<file path="src/rtl/vedic_prod_accum_if.sv">
// Bus between the 4x4 Vedic multiplier stage and the batch product accumulator.
// Handshake: a product is taken on any rising clk edge where ena && prod_vld && !acc_clr
// (there is no ready; the accumulator never stalls), and sum_vld is a one-cycle pulse
// per completed batch with no back-pressure, so the consumer must capture it that cycle.
interface vedic_prod_accum_if #(
    parameter int ACC_W = 12
) ();
    logic             ena;
    logic [7:0]       prod_in;
    logic             prod_vld;
    logic             acc_clr;
    logic [ACC_W-1:0] sum_out;
    logic             sum_vld;
    logic             ovf;
    logic             busy;
    logic [7:0]       cnt_out;

    modport master (
        output ena, prod_in, prod_vld, acc_clr,
        input  sum_out, sum_vld, ovf, busy, cnt_out
    );

    modport slave (
        input  ena, prod_in, prod_vld, acc_clr,
        output sum_out, sum_vld, ovf, busy, cnt_out
    );
endinterface

</file>
<file path="src/rtl/vedic_prod_accum.sv">
// Accumulates BATCH multiplier products into a registered batch sum with overflow flag.
// Define VEDIC_ACC_SATURATE_EN to clamp the accumulator on overflow instead of wrapping.
module vedic_prod_accum #(
    parameter int ACC_W = 12,
    parameter int BATCH = 16
) (
    input  logic               clk,
    input  logic               rst_n,
    vedic_prod_accum_if.slave  bus,
    output logic [1:0]         dbg_state
);
    typedef enum logic [1:0] {
        IDLE = 2'd0,
        ACC  = 2'd1,
        DONE = 2'd2
    } state_t;

    localparam logic [7:0]       BATCH_CNT = 8'(BATCH);
    localparam logic [ACC_W-1:0] ACC_MAX   = '1;

    state_t           state_q, state_d;
    logic [ACC_W-1:0] acc_q, acc_d, sum_q, sum_d;
    logic [7:0]       cnt_q, cnt_d;
    logic             ovf_acc_q, ovf_acc_d, ovf_q, ovf_d;
    logic             sum_vld_q, sum_vld_d, busy_q;

    logic             accept;
    logic [ACC_W:0]   add_full;
    logic [ACC_W-1:0] acc_next;
    logic [7:0]       cnt_next;
    logic             ovf_next;

    assign accept = bus.ena & bus.prod_vld & ~bus.acc_clr;

    // Value the batch would hold after taking prod_in; outside ACC a new batch starts.
    always_comb begin
        add_full = {1'b0, acc_q} + {{(ACC_W-7){1'b0}}, bus.prod_in};
        if (state_q == ACC) begin
            cnt_next = cnt_q + 8'd1;
            ovf_next = ovf_acc_q | add_full[ACC_W];
`ifdef VEDIC_ACC_SATURATE_EN
            acc_next = add_full[ACC_W] ? ACC_MAX : add_full[ACC_W-1:0];
`else
            acc_next = add_full[ACC_W-1:0];
`endif
        end else begin
            cnt_next = 8'd1;
            ovf_next = 1'b0;
            acc_next = {{(ACC_W-8){1'b0}}, bus.prod_in};
        end
    end

    always_comb begin
        state_d   = state_q;
        acc_d     = acc_q;
        cnt_d     = cnt_q;
        ovf_acc_d = ovf_acc_q;
        sum_d     = sum_q;
        ovf_d     = ovf_q;
        sum_vld_d = 1'b0;
        if (bus.ena) begin
            if (bus.acc_clr) begin
                state_d   = IDLE;
                acc_d     = '0;
                cnt_d     = '0;
                ovf_acc_d = 1'b0;
            end else if (accept) begin
                if (cnt_next == BATCH_CNT) begin
                    sum_d     = acc_next;
                    ovf_d     = ovf_next;
                    sum_vld_d = 1'b1;
                    acc_d     = '0;
                    cnt_d     = '0;
                    ovf_acc_d = 1'b0;
                    state_d   = DONE;
                end else begin
                    acc_d     = acc_next;
                    cnt_d     = cnt_next;
                    ovf_acc_d = ovf_next;
                    state_d   = ACC;
                end
            end else if (state_q == DONE) begin
                state_d = IDLE;
            end
        end
    end

    always_ff @(posedge clk or negedge rst_n) begin
        if (!rst_n) begin
            state_q   <= IDLE;
            acc_q     <= '0;
            cnt_q     <= '0;
            ovf_acc_q <= 1'b0;
            sum_q     <= '0;
            ovf_q     <= 1'b0;
            sum_vld_q <= 1'b0;
            busy_q    <= 1'b0;
        end else begin
            state_q   <= state_d;
            acc_q     <= acc_d;
            cnt_q     <= cnt_d;
            ovf_acc_q <= ovf_acc_d;
            sum_q     <= sum_d;
            ovf_q     <= ovf_d;
            sum_vld_q <= sum_vld_d;
            busy_q    <= (state_d == ACC);
        end
    end

    assign bus.sum_out = sum_q;
    assign bus.sum_vld = sum_vld_q;
    assign bus.ovf     = ovf_q;
    assign bus.busy    = busy_q;
    assign bus.cnt_out = cnt_q;
    assign dbg_state   = state_q;
endmodule
</file>
<file path="src/flat_wrapper.sv">
// flat-port wrapper written by rule: the top's interface ports become plain ports
module vedic_prod_accum_flat 
#(
    parameter int ACC_W = 12,
    parameter int BATCH = 16
)
  (clk, rst_n, dbg_state, bus_ena, bus_prod_in, bus_prod_vld, bus_acc_clr, bus_sum_out, bus_sum_vld, bus_ovf, bus_busy, bus_cnt_out);
  vedic_prod_accum_if #(.ACC_W(ACC_W)) bus_i ();
  input  logic clk;
  input  logic rst_n;
  output logic [1:0] dbg_state;
  input wire logic [$bits(bus_i.ena)-1:0] bus_ena;
  input wire logic [$bits(bus_i.prod_in)-1:0] bus_prod_in;
  input wire logic [$bits(bus_i.prod_vld)-1:0] bus_prod_vld;
  input wire logic [$bits(bus_i.acc_clr)-1:0] bus_acc_clr;
  output wire logic [$bits(bus_i.sum_out)-1:0] bus_sum_out;
  output wire logic [$bits(bus_i.sum_vld)-1:0] bus_sum_vld;
  output wire logic [$bits(bus_i.ovf)-1:0] bus_ovf;
  output wire logic [$bits(bus_i.busy)-1:0] bus_busy;
  output wire logic [$bits(bus_i.cnt_out)-1:0] bus_cnt_out;
  assign bus_i.ena = bus_ena;
  assign bus_i.prod_in = bus_prod_in;
  assign bus_i.prod_vld = bus_prod_vld;
  assign bus_i.acc_clr = bus_acc_clr;
  assign bus_sum_out = bus_i.sum_out;
  assign bus_sum_vld = bus_i.sum_vld;
  assign bus_ovf = bus_i.ovf;
  assign bus_busy = bus_i.busy;
  assign bus_cnt_out = bus_i.cnt_out;
  vedic_prod_accum #(.ACC_W(ACC_W), .BATCH(BATCH)) u_core (.clk(clk), .rst_n(rst_n), .bus(bus_i), .dbg_state(dbg_state));
endmodule
</file>
<file path="config.mk">
export PLATFORM = ihp-sg13g2
export DESIGN_NAME = vedic_prod_accum_flat
export DESIGN_NICKNAME = d
export VERILOG_FILES = /design/src/rtl/vedic_prod_accum_if.sv /design/src/rtl/vedic_prod_accum.sv /design/src/flat_wrapper.sv
export SDC_FILE = /design/constraint.sdc
export NUM_CORES = 1
export LEC_CHECK = 0
export BUFFER_PORTS_ARGS = -buffer_cell sg13g2_buf_2
export CAP_MARGIN = 20
export CORE_UTILIZATION = 51
export DETAILED_ROUTE_END_ITERATION = 12
export GPL_ROUTABILITY_DRIVEN = 0
export HOLD_SLACK_MARGIN = 0.08
export PLACE_DENSITY = 0.77
export REMOVE_ABC_BUFFERS = 1
export SLEW_MARGIN = 10
export SYNTH_ARGS = -nofsm -noshare
export SYNTH_HDL_FRONTEND = slang
export SYNTH_SLANG_ARGS = --single-unit
</file>
<file path="constraint.sdc">
create_clock -name clk -period 1.3 [get_ports clk]
set_input_delay 0.065 -clock clk [delete_from_list [all_inputs] [get_ports clk]]
set_output_delay 0.065 -clock clk [all_outputs]
set_load 0.05 [all_outputs]
</file>
Word level (Yosys, flattened, before mapping)
Cells that the tools add are included.

Register bits: 38. Logic and storage cells: 42. Output and inout bits: 25. Bits of input ports: 13.

Multiplexer cells: 21. $add $sub $neg: 2. Equality and inequality tests: 4. Reduce and logical (&&, ||, !) cells: 3. Bitwise logic cells: 4.

Operators by type and width (count): $mux 12 (4); $mux 8 (4); $add 12x8->13 (1); $mux 2 (5); $add 8x1->8 const B (1); $eq 8x5->1 const B (1); $mux 1 (8); $eq 2x1->1 const B (2); $reduce_and 4->1 (1); $and 1x1->1 (2); $eq 2x2->1 const B (1); $reduce_and 2->1 (1); $reduce_bool 2->1 (1); $not 1->1 (1); $or 1x1->1 (1).

Logic depth before layout (Yosys ltp)
Gate-level depths: netlist (run 1).

Depth in word-level cells: 8. Gate-level depth with buffers: 8. Depth with buffers taken out: 7.

Least setup slack after synthesis (run 1)
Ideal clock, no wire load.

Path kind: register to register. From: reg u_core.state_q[0], in the netlist u_core.dbg_state[0]. To: reg u_core.sum_q[11], in the netlist u_core.bus.sum_out[11]. Required time: 1.179 ns. Path buffers: 1. Slack: -0.049 ns. Stages on the path, launching flop included: 8. Period minus slack after synthesis: 1.349 ns. Arrival: 1.228 ns. Setup time: 0.121 ns. Cells stage by stage: dfrbpq_1 > nand2b_1 > nor4_2 > nand3_1 > buf_2 > or4_1 > mux2_1 > nand4_1.

Longest elaborated chain between the ends: 4. Elaborated cells between the ends (all ways): 5. Those cells by class: eq/ne (2); mux (2); reduce/logical (1).

RTL lines: from (decl) (RTL line vedic_prod_accum.sv:21) `state_t state_q, state_d;`; from (signal assigned) (RTL line vedic_prod_accum.sv:99) `state_q <= state_d;`; $eq 2x1->1 * (RTL line vedic_prod_accum.sv:38) `if (state_q == ACC) begin`; $mux 8 (RTL line vedic_prod_accum.sv:38); $eq 8x5->1 (RTL line vedic_prod_accum.sv:68) `if (cnt_next == BATCH_CNT) begin`; $reduce_and 4->1 (no source line); to (signal assigned) (RTL line vedic_prod_accum.sv:103) `sum_q <= sum_d;`; to (decl) (RTL line vedic_prod_accum.sv:22) `logic [ACC_W-1:0] acc_q, acc_d, sum_q, sum_d;`.

Every way passes the cells marked *; elsewhere a longest branch is shown, timed or not. A chain may end at the register's enable or synchronous reset.

Worst setup path in the final report (run 1)
From: reg u_core.acc_q[0]. To: reg u_core.ovf_q, in the netlist u_core.bus.ovf.

Longest elaborated chain between the ends: 3.

RTL lines: from (decl) (RTL line vedic_prod_accum.sv:22); from (signal assigned) (RTL line vedic_prod_accum.sv:91) `acc_q <= '0;`; from (signal assigned) (RTL line vedic_prod_accum.sv:100) `acc_q <= acc_d;`; $add 12x8->13 (RTL line vedic_prod_accum.sv:37) `add_full = {1'b0, acc_q} + {{(ACC_W-7){1'b0}}, bus.prod_in};`; $or 1x1->1 (RTL line vedic_prod_accum.sv:40) `ovf_next = ovf_acc_q | add_full[ACC_W];`; $mux 1 (RTL line vedic_prod_accum.sv:38); to (signal assigned) (RTL line vedic_prod_accum.sv:104) `ovf_q <= ovf_d;`; to (decl) (RTL line vedic_prod_accum.sv:24) `logic ovf_acc_q, ovf_acc_d, ovf_q, ovf_d;`.

No other way between the ends.

==> metrics.yaml, run 1 <==
status:
  status: "finished, final reports clean"
run:
  maxCapViolations: 0
sta:
  fmax_ghz: 0.775
  rsz0062_at_grt: "true"
  final-hold-violation-count: 0
  worst_pin_slew_ns: 0.248
  min_period_over_period_pct: 99.3
  whs_ns: 0.105
  maxSlewHeadroom_pct: 90.1
  period_needed_ns: 1.29
  clock_skew_ns: 0.00550
  maxSlewViolCount: 0
  drv_fanout: 0
  setup_violations: 0
placed_design:
  portBuffers: 37
  hpwlAfterDp_um: 5940
  dp.cells: 325
  dpl_cell_area_um2: 4490
critical_path:
  path_class: "flip-flop to flip-flop"
  required_ns: 1.40
  crit_path_top_delay_cell: "dfrbpq_2"
  crit_chain: "a21o_1 -> a21o_1 -> a21o_1 -> a22oi_1 -> a21o_1 -> buf_8 -> or2_1 -> o21ai_1"
  crit_path_start_kind: "flip-flop"
  crit_fanout: 5
  cp-end-kind: "flip-flop"
  critPathArrivalTime_ns: 1.39
  cpPeakStageDelay_ns: 0.19
  worst_path_dominant_cell_family: "compound AO/OA/AOI/OAI gates"
  crit_buf_inv: 1
  cpMostUsedCell: "a21o_1"
finish:
  finalNonFillerCells: 349
  area_delta_synth_final_pct: 23.2
  final_area_um2: 4860
  antenna_cells: 0
  final_cell_mix: "o21ai_1 (47), buf_2 (44), nand2_1 (39)"
  nNetsFinal: 362
  drive_above_1_share_pct: 21.8
  final_common_cell: "o21ai_1"
floorplan:
  die_w_um: 123
  rows: 22
  die_h_um: 123
  start_util_pct: 54.3
  nWellTaps: 0
  ios: 38
  die-area_um2: 15100
  core_area_um2: 7260
clock_network:
  clk_pin_slew_ns: 0.04
  cts_tree: "built"
  clock_sinks: 38
  htree_levels: 3
  cts-buffers-inserted: 9
  clockBufferDepth: 2
  clock_latency_ns: 0.23
  root_buffer: "buf_4"
global_routing:
  grt_max_degree: 9
  grt_pass1_vias: 2113
  grt_pass1_wl_um: 12500
  grtUsageTotal_pct: 7.09
  grt-ovfl-total: 0
  antenna_found_initial: 0
route:
  routed_via_density: 6.31
  wl_per_cell_um: 23.1
  first_pass_iters: 4
  first_iter_violations: 133
  finalWirelength_um: 8050
  vias: 2201
  drc: 0
  postRouteAntennaNets: 0
yosys:
  avgSynthCellArea_um2: 15.2
  synth_flop_cell: "dfrbpq_1"
  yosys.cell_types.count: 30
  synth_area_um2: 3940
  ys_warn_count: 1
  yosysSeqAreaShare_pct: 47.2
  ys_seq_elements: 38
  synthCells: 259
hold_path:
  hold_class: "input pin to flip-flop"
power:
  power.leakage_nw: 175
  p_total_mw: 2.50
  powerDensity_nw_per_um2: 514
  ir_worst_vdd_mv: 3.76
sequential cells by signal, summed over array words and instances (netlist names):
signal and cells:
u_core.bus.sum_out 12, u_core.bus.cnt_out 8, u_core.bus.sum_vld 1, u_core.bus.busy 1, u_core.bus.ovf 1, u_core.ovf_acc_q 1, u_core.dbg_state 2, u_core.acc_q 12
Yosys cell counts, types with 2 or more instances:
cell type  instances  area share [%]
a21oi_1           13             3.0
and3_1             4             1.3
nand4_1            4             1.1
nor2b_1            2            0.46
or4_1              4             1.5
inv_1             13             1.8
nor4_1             3            0.83
nand2b_1           2            0.46
mux2_1             2            0.92
a221oi_1           2            0.74
and2_1             4            0.92
o21ai_1           47              11
nand3_1           12             2.8
nor3_1            10             2.3
or2_1              5             1.1
dfrbpq_1          38              47
a22oi_1            4             1.1
nand2_1           40             7.4
buf_1              6             1.1
xnor2_1            9             3.3
a21o_1             9             2.9
nor2_1            14             2.6
nand3b_1           2            0.64
nor4_2             2             1.1
xor2_1             3             1.1
cell type report:
type / count / area (um2)
fill: 379 / 2410
multi-input combinational: 200 / 1990
sequential: 38 / 1870
timing repair buffer: 87 / 786
clock buffer: 9 / 131
inverter: 13 / 70.8
clock inverter: 2 / 10.9
final timing paths:
check / start / to / slack, ns / depth (start not counted)
max in group asynchronous: rst_n / u_core.bus.sum_out[4] / 0.54 / 3
worst max-delay path: u_core.acc_q[0] / u_core.bus.ovf / 0.009 / 8
worst min-delay path: bus_prod_vld / u_core.bus.cnt_out[0] / 0.11 / 3
worst min register to register: u_core.bus.sum_out[4] / u_core.bus.sum_out[4] / 0.28 / 2
worst max register to register: u_core.acc_q[0] / u_core.bus.ovf / 0.009 / 8
min in group asynchronous: rst_n / u_core.bus.busy / 0.45 / 2
per-stage QoR:
stage | util, % | setup TNS [ns] | worst slack, ns
global placement | 61.8 | 0 | 0.0119
global route | 66.9 | -0.774 | -0.0706
CTS | 64.7 | 0 | 0.00305
floorplan | - | -9.11 | -0.774
detailed placement | 61.8 | -0.182 | -0.0375
finish | 66.9 | 0 | 0.00949
metal layers:
metal,up-vias,routed length (um),global-route usage (%)
Metal1,1127,-,-
Metal2,1023,4340,17.8
Metal3,51,3530,11.4
Metal4,0,183,0
Metal5,-,0,0
logic make-up (layout without fill, tap and decap cells):
| kind of cell | after synthesis | after routing | synth area share [%] |
|---|---|---|---|
| muxes | 2 | 2 | 0.920 |
| AOI/OAI and AO/OA | 76 | 76 | 18.9 |
| and+or+nand+nor | 110 | 110 | 25.1 |
| buffers and inverters | 21 | 111 | 3.50 |
| DFF | 38 | 38 | 47.2 |
| xor gates and xnor gates | 12 | 12 | 4.42 |
power by group:
part	switching, mW	internal, mW
clock	0.266	0.258
sequential	0.0199	1.63
combinational	0.203	0.124
total	0.488	2.01
what timing repair did:
item / in CTS / in global routing
pin swaps: 3 / 28
hold endpoints to repair: 2 / 3
cloned: 0 / 0
setup buffers: 3 / 7
setup endpoints to repair: 8 / 24
hold buffers: 2 / 1
gates resized for setup: 4 / 20
worst reg2reg max path: stages, from the launching register on:
cell      delay, ns
dfrbpq_2       0.19
a21o_1         0.13
a21o_1         0.14
a21o_1         0.13
a22oi_1        0.09
a21o_1         0.19
buf_8          0.10
or2_1          0.11
o21ai_1        0.08
Note: power is estimated with default switching activity, not from simulation.
==> run 2, diff against run 1 <==
--- a/config.mk
+++ b/config.mk
@@ -7,11 +7,13 @@
 export LEC_CHECK = 0
 export BUFFER_PORTS_ARGS = -buffer_cell sg13g2_buf_2
 export CAP_MARGIN = 20
-export CORE_UTILIZATION = 51
+export CELL_PAD_IN_SITES_DETAIL_PLACEMENT = 2
+export CELL_PAD_IN_SITES_GLOBAL_PLACEMENT = 2
+export CORE_UTILIZATION = 33
 export DETAILED_ROUTE_END_ITERATION = 12
 export GPL_ROUTABILITY_DRIVEN = 0
 export HOLD_SLACK_MARGIN = 0.08
-export PLACE_DENSITY = 0.77
+export PLACE_DENSITY_LB_ADDON = 0.1
 export REMOVE_ABC_BUFFERS = 1
 export SLEW_MARGIN = 10
 export SYNTH_ARGS = -nofsm -noshare
==> run 2 against run 1 <==
The run now ends with negative setup slack unresolved. Clock-buffer cell count unchanged. Register-to-register slack worse by 0.09 ns. Die area up 38%. Cell count up 4.3%. Wire length up 21%. Combinational power up 10%. Setup slack worse by 0.089 ns. Maximum frequency down 6.5%. Utilization down 24 points. Worst hold slack worse by 0.016 ns. Largest cell class unchanged.
==> metrics.yaml, run 2 (same netlist as run 1, synthesis figures left out) <==
floorplan:
  die_w_um: 144  # +17%
  nWellTaps: 0  # unchanged
  die_h_um: 144  # +17%
  ios: 38  # unchanged
  core_area_um2: 11500  # +59%
  start_util_pct: 34.2  # -20 points
  rows: 28  # +27%
  die-area_um2: 20800  # +38%
critical_path:
  crit_fanout: 5  # unchanged
  cp-end-kind: "flip-flop"
  crit_path_top_delay_cell: "dfrbpq_2"
  cpPeakStageDelay_ns: 0.20  # about the same
  required_ns: 1.41  # about the same
  path_class: "flip-flop to flip-flop"
  r2r_end: "u_core.bus.sum_out[9]"
  crit_path_start: "u_core.acc_q[3]"
  r2r_cells: 9  # +1
  r2r_start: "u_core.acc_q[3]"
  crit_path_start_kind: "flip-flop"
  r2r_slack_ns: -0.08  # -0.09 ns
  crit_chain: "buf_8 -> a22oi_1 -> nand2_1 -> a21o_1 -> a22oi_1 -> a21o_1 -> buf_2 -> xnor2_1 -> o21ai_1"
  critPathArrivalTime_ns: 1.49  # +0.10 ns
route:
  wl_per_cell_um: 26.7  # +16%
  first_iter_violations: 71  # -47%
  first_pass_iters: 4  # unchanged
  postRouteAntennaNets: 0  # unchanged
  routed_via_density: 6.07  # -3.8%
  finalWirelength_um: 9730  # +21%
  vias: 2209  # +0.36%
  drc: 0  # unchanged
power:
  sw_frac_of_total_pct: 20.5  # +0.97 points
  powerDensity_nw_per_um2: 513  # -0.13%
  clkPwrFrac_pct: 21.4  # +0.4 points
  combPwrFrac_pct: 14.2  # +1.1 points
  power.internal_mw: 2.02  # +0.72%
  power_switching_mw: 0.522  # +7.0%
  power.leakage_nw: 421  # +140%
  power_frac_seq_pct: 64.5  # -1.5 points
  p_total_mw: 2.55  # +2.0%
  ir_worst_vdd_mv: 4.35  # +16%
sta:
  rsz0062_at_grt: "true"
  drv_fanout: 0  # unchanged
  maxSlewHeadroom_pct: 89.1  # -1.0 points
  maxSlewViolCount: 0  # unchanged
  clock_skew_ns: 0.00710  # +0.00160 ns
  min_period_over_period_pct: 106  # +6.9 points
  final-hold-violation-count: 0  # unchanged
  period_needed_ns: 1.38  # +0.0891 ns
  fmax_ghz: 0.725  # -6.5%
  worst_pin_slew_ns: 0.273  # +0.0251 ns
  setup_violations: 12  # +12
  fin_ws_ns: -0.0796  # -0.0891 ns
  tns_ns: -0.471  # -0.471 ns
global_routing:
  grt_max_degree: 9  # unchanged
  grt_pass1_wl_um: 15600  # +25%
  grt_pass1_vias: 2410  # +14%
  grtUsageTotal_pct: 6.45  # -0.64 points
  grt-ovfl-total: 0  # unchanged
  antenna_found_initial: 0  # unchanged
placed_design:
  dp.cells: 336  # +3.4%
  hpwlAfterDp_um: 7310  # +23%
  portBuffers: 37  # unchanged
  place_ws_ns: -0.0595  # -0.0220 ns
  dpl_cell_area_um2: 4580  # +2.1%
clock_network:
  clockBufferDepth: 2  # unchanged
  clock_latency_ns: 0.23  # about the same
  root_buffer: "buf_4"
  cts_tree: "built"
  clk_pin_slew_ns: 0.04  # about the same
  cts-buffers-inserted: 9  # unchanged
  htree_levels: 3  # unchanged
  clock_sinks: 38  # unchanged
finish:
  finalNonFillerCells: 364  # +4.3%
  antenna_cells: 0  # unchanged
  area_delta_synth_final_pct: 25.8
  drive_above_1_share_pct: 19.5  # -2.3 points
  final_cell_mix: "buf_1 (51), o21ai_1 (47), buf_2 (43)"
  nNetsFinal: 377  # +4.1%
  final_common_cell: "buf_1"
  final_area_um2: 4960  # +2.1%
  fill_cells: 808  # +110%
hold_path:
  hold_class: "input pin to async pin"
status:
  status: "finished with violations"
  violations: "negative setup slack"
run:
  maxCapViolations: 0  # unchanged
-- run 2: power groups by stage --
stage	logic [mW]	clock network, mW	registers, mW
floorplan	0.148	0	1.68
global placement	0.311	0	1.66
detailed placement	0.314	0	1.66
CTS	0.342	0.565	1.64
global route	0.398	0.610	1.64
finish	0.360	0.544	1.64
-- run 2: area by class of cell --
cell class | count | area, um2 | area share, %
multi-input cells | 200 | 1980 | 39.9
flip-flops and latches | 38 | 1870 | 37.6
repair buffers | 102 | 900 | 18.1
clock buffers | 9 | 131 | 2.63
inverters | 13 | 70.8 | 1.43
clock inverters | 2 | 10.9 | 0.219
-- run 2: worst max-delay path, delay by kind of cell, from the launching register on --
family | cells | cell delay [ns]
buffers and inverters | 2 | 0.19
flip-flops | 1 | 0.20
XOR/XNOR | 1 | 0.08
AO/OA/AOI/OAI | 5 | 0.68
AND/OR/NAND/NOR | 1 | 0.11
-- run 2: worst max path at each step --
stage | end | slack, ns
floorplan | u_core.bus.sum_out[11] | -0.77
global placement | u_core.acc_q[10] | -0.01
detailed placement | u_core.bus.sum_out[9] | -0.06
CTS | u_core.bus.sum_out[9] | -0.02
global route | u_core.bus.ovf | -0.18
finish | u_core.bus.sum_out[9] | -0.08
-- run 2: layer usage --
| layer | GRT usage, % | routed length, um | up-vias |
|---|---|---|---|
| Metal5 | 0 | 0 | - |
| Metal4 | 0 | 21 | 0 |
| Metal3 | 9.46 | 4110 | 4 |
| Metal2 | 17.3 | 5600 | 1056 |
| Metal1 | - | - | 1149 |
-- run 2: what timing repair did --
action,4_1_cts,5_1_grt
setup endpoints to repair,9,28
hold endpoints to repair,2,0
gates cloned,0,0
setup buffers,8,8
pin swaps,14,18
resized for setup,4,12
hold buffers,3,0
-- run 2: metrics by stage --
stage	hold WS, ns	util, %
floorplan	0.134	-
global placement	0.223	39.7
detailed placement	0.240	39.7
CTS	0.0898	42.2
global route	0.0852	43.0
finish	0.0888	43.0
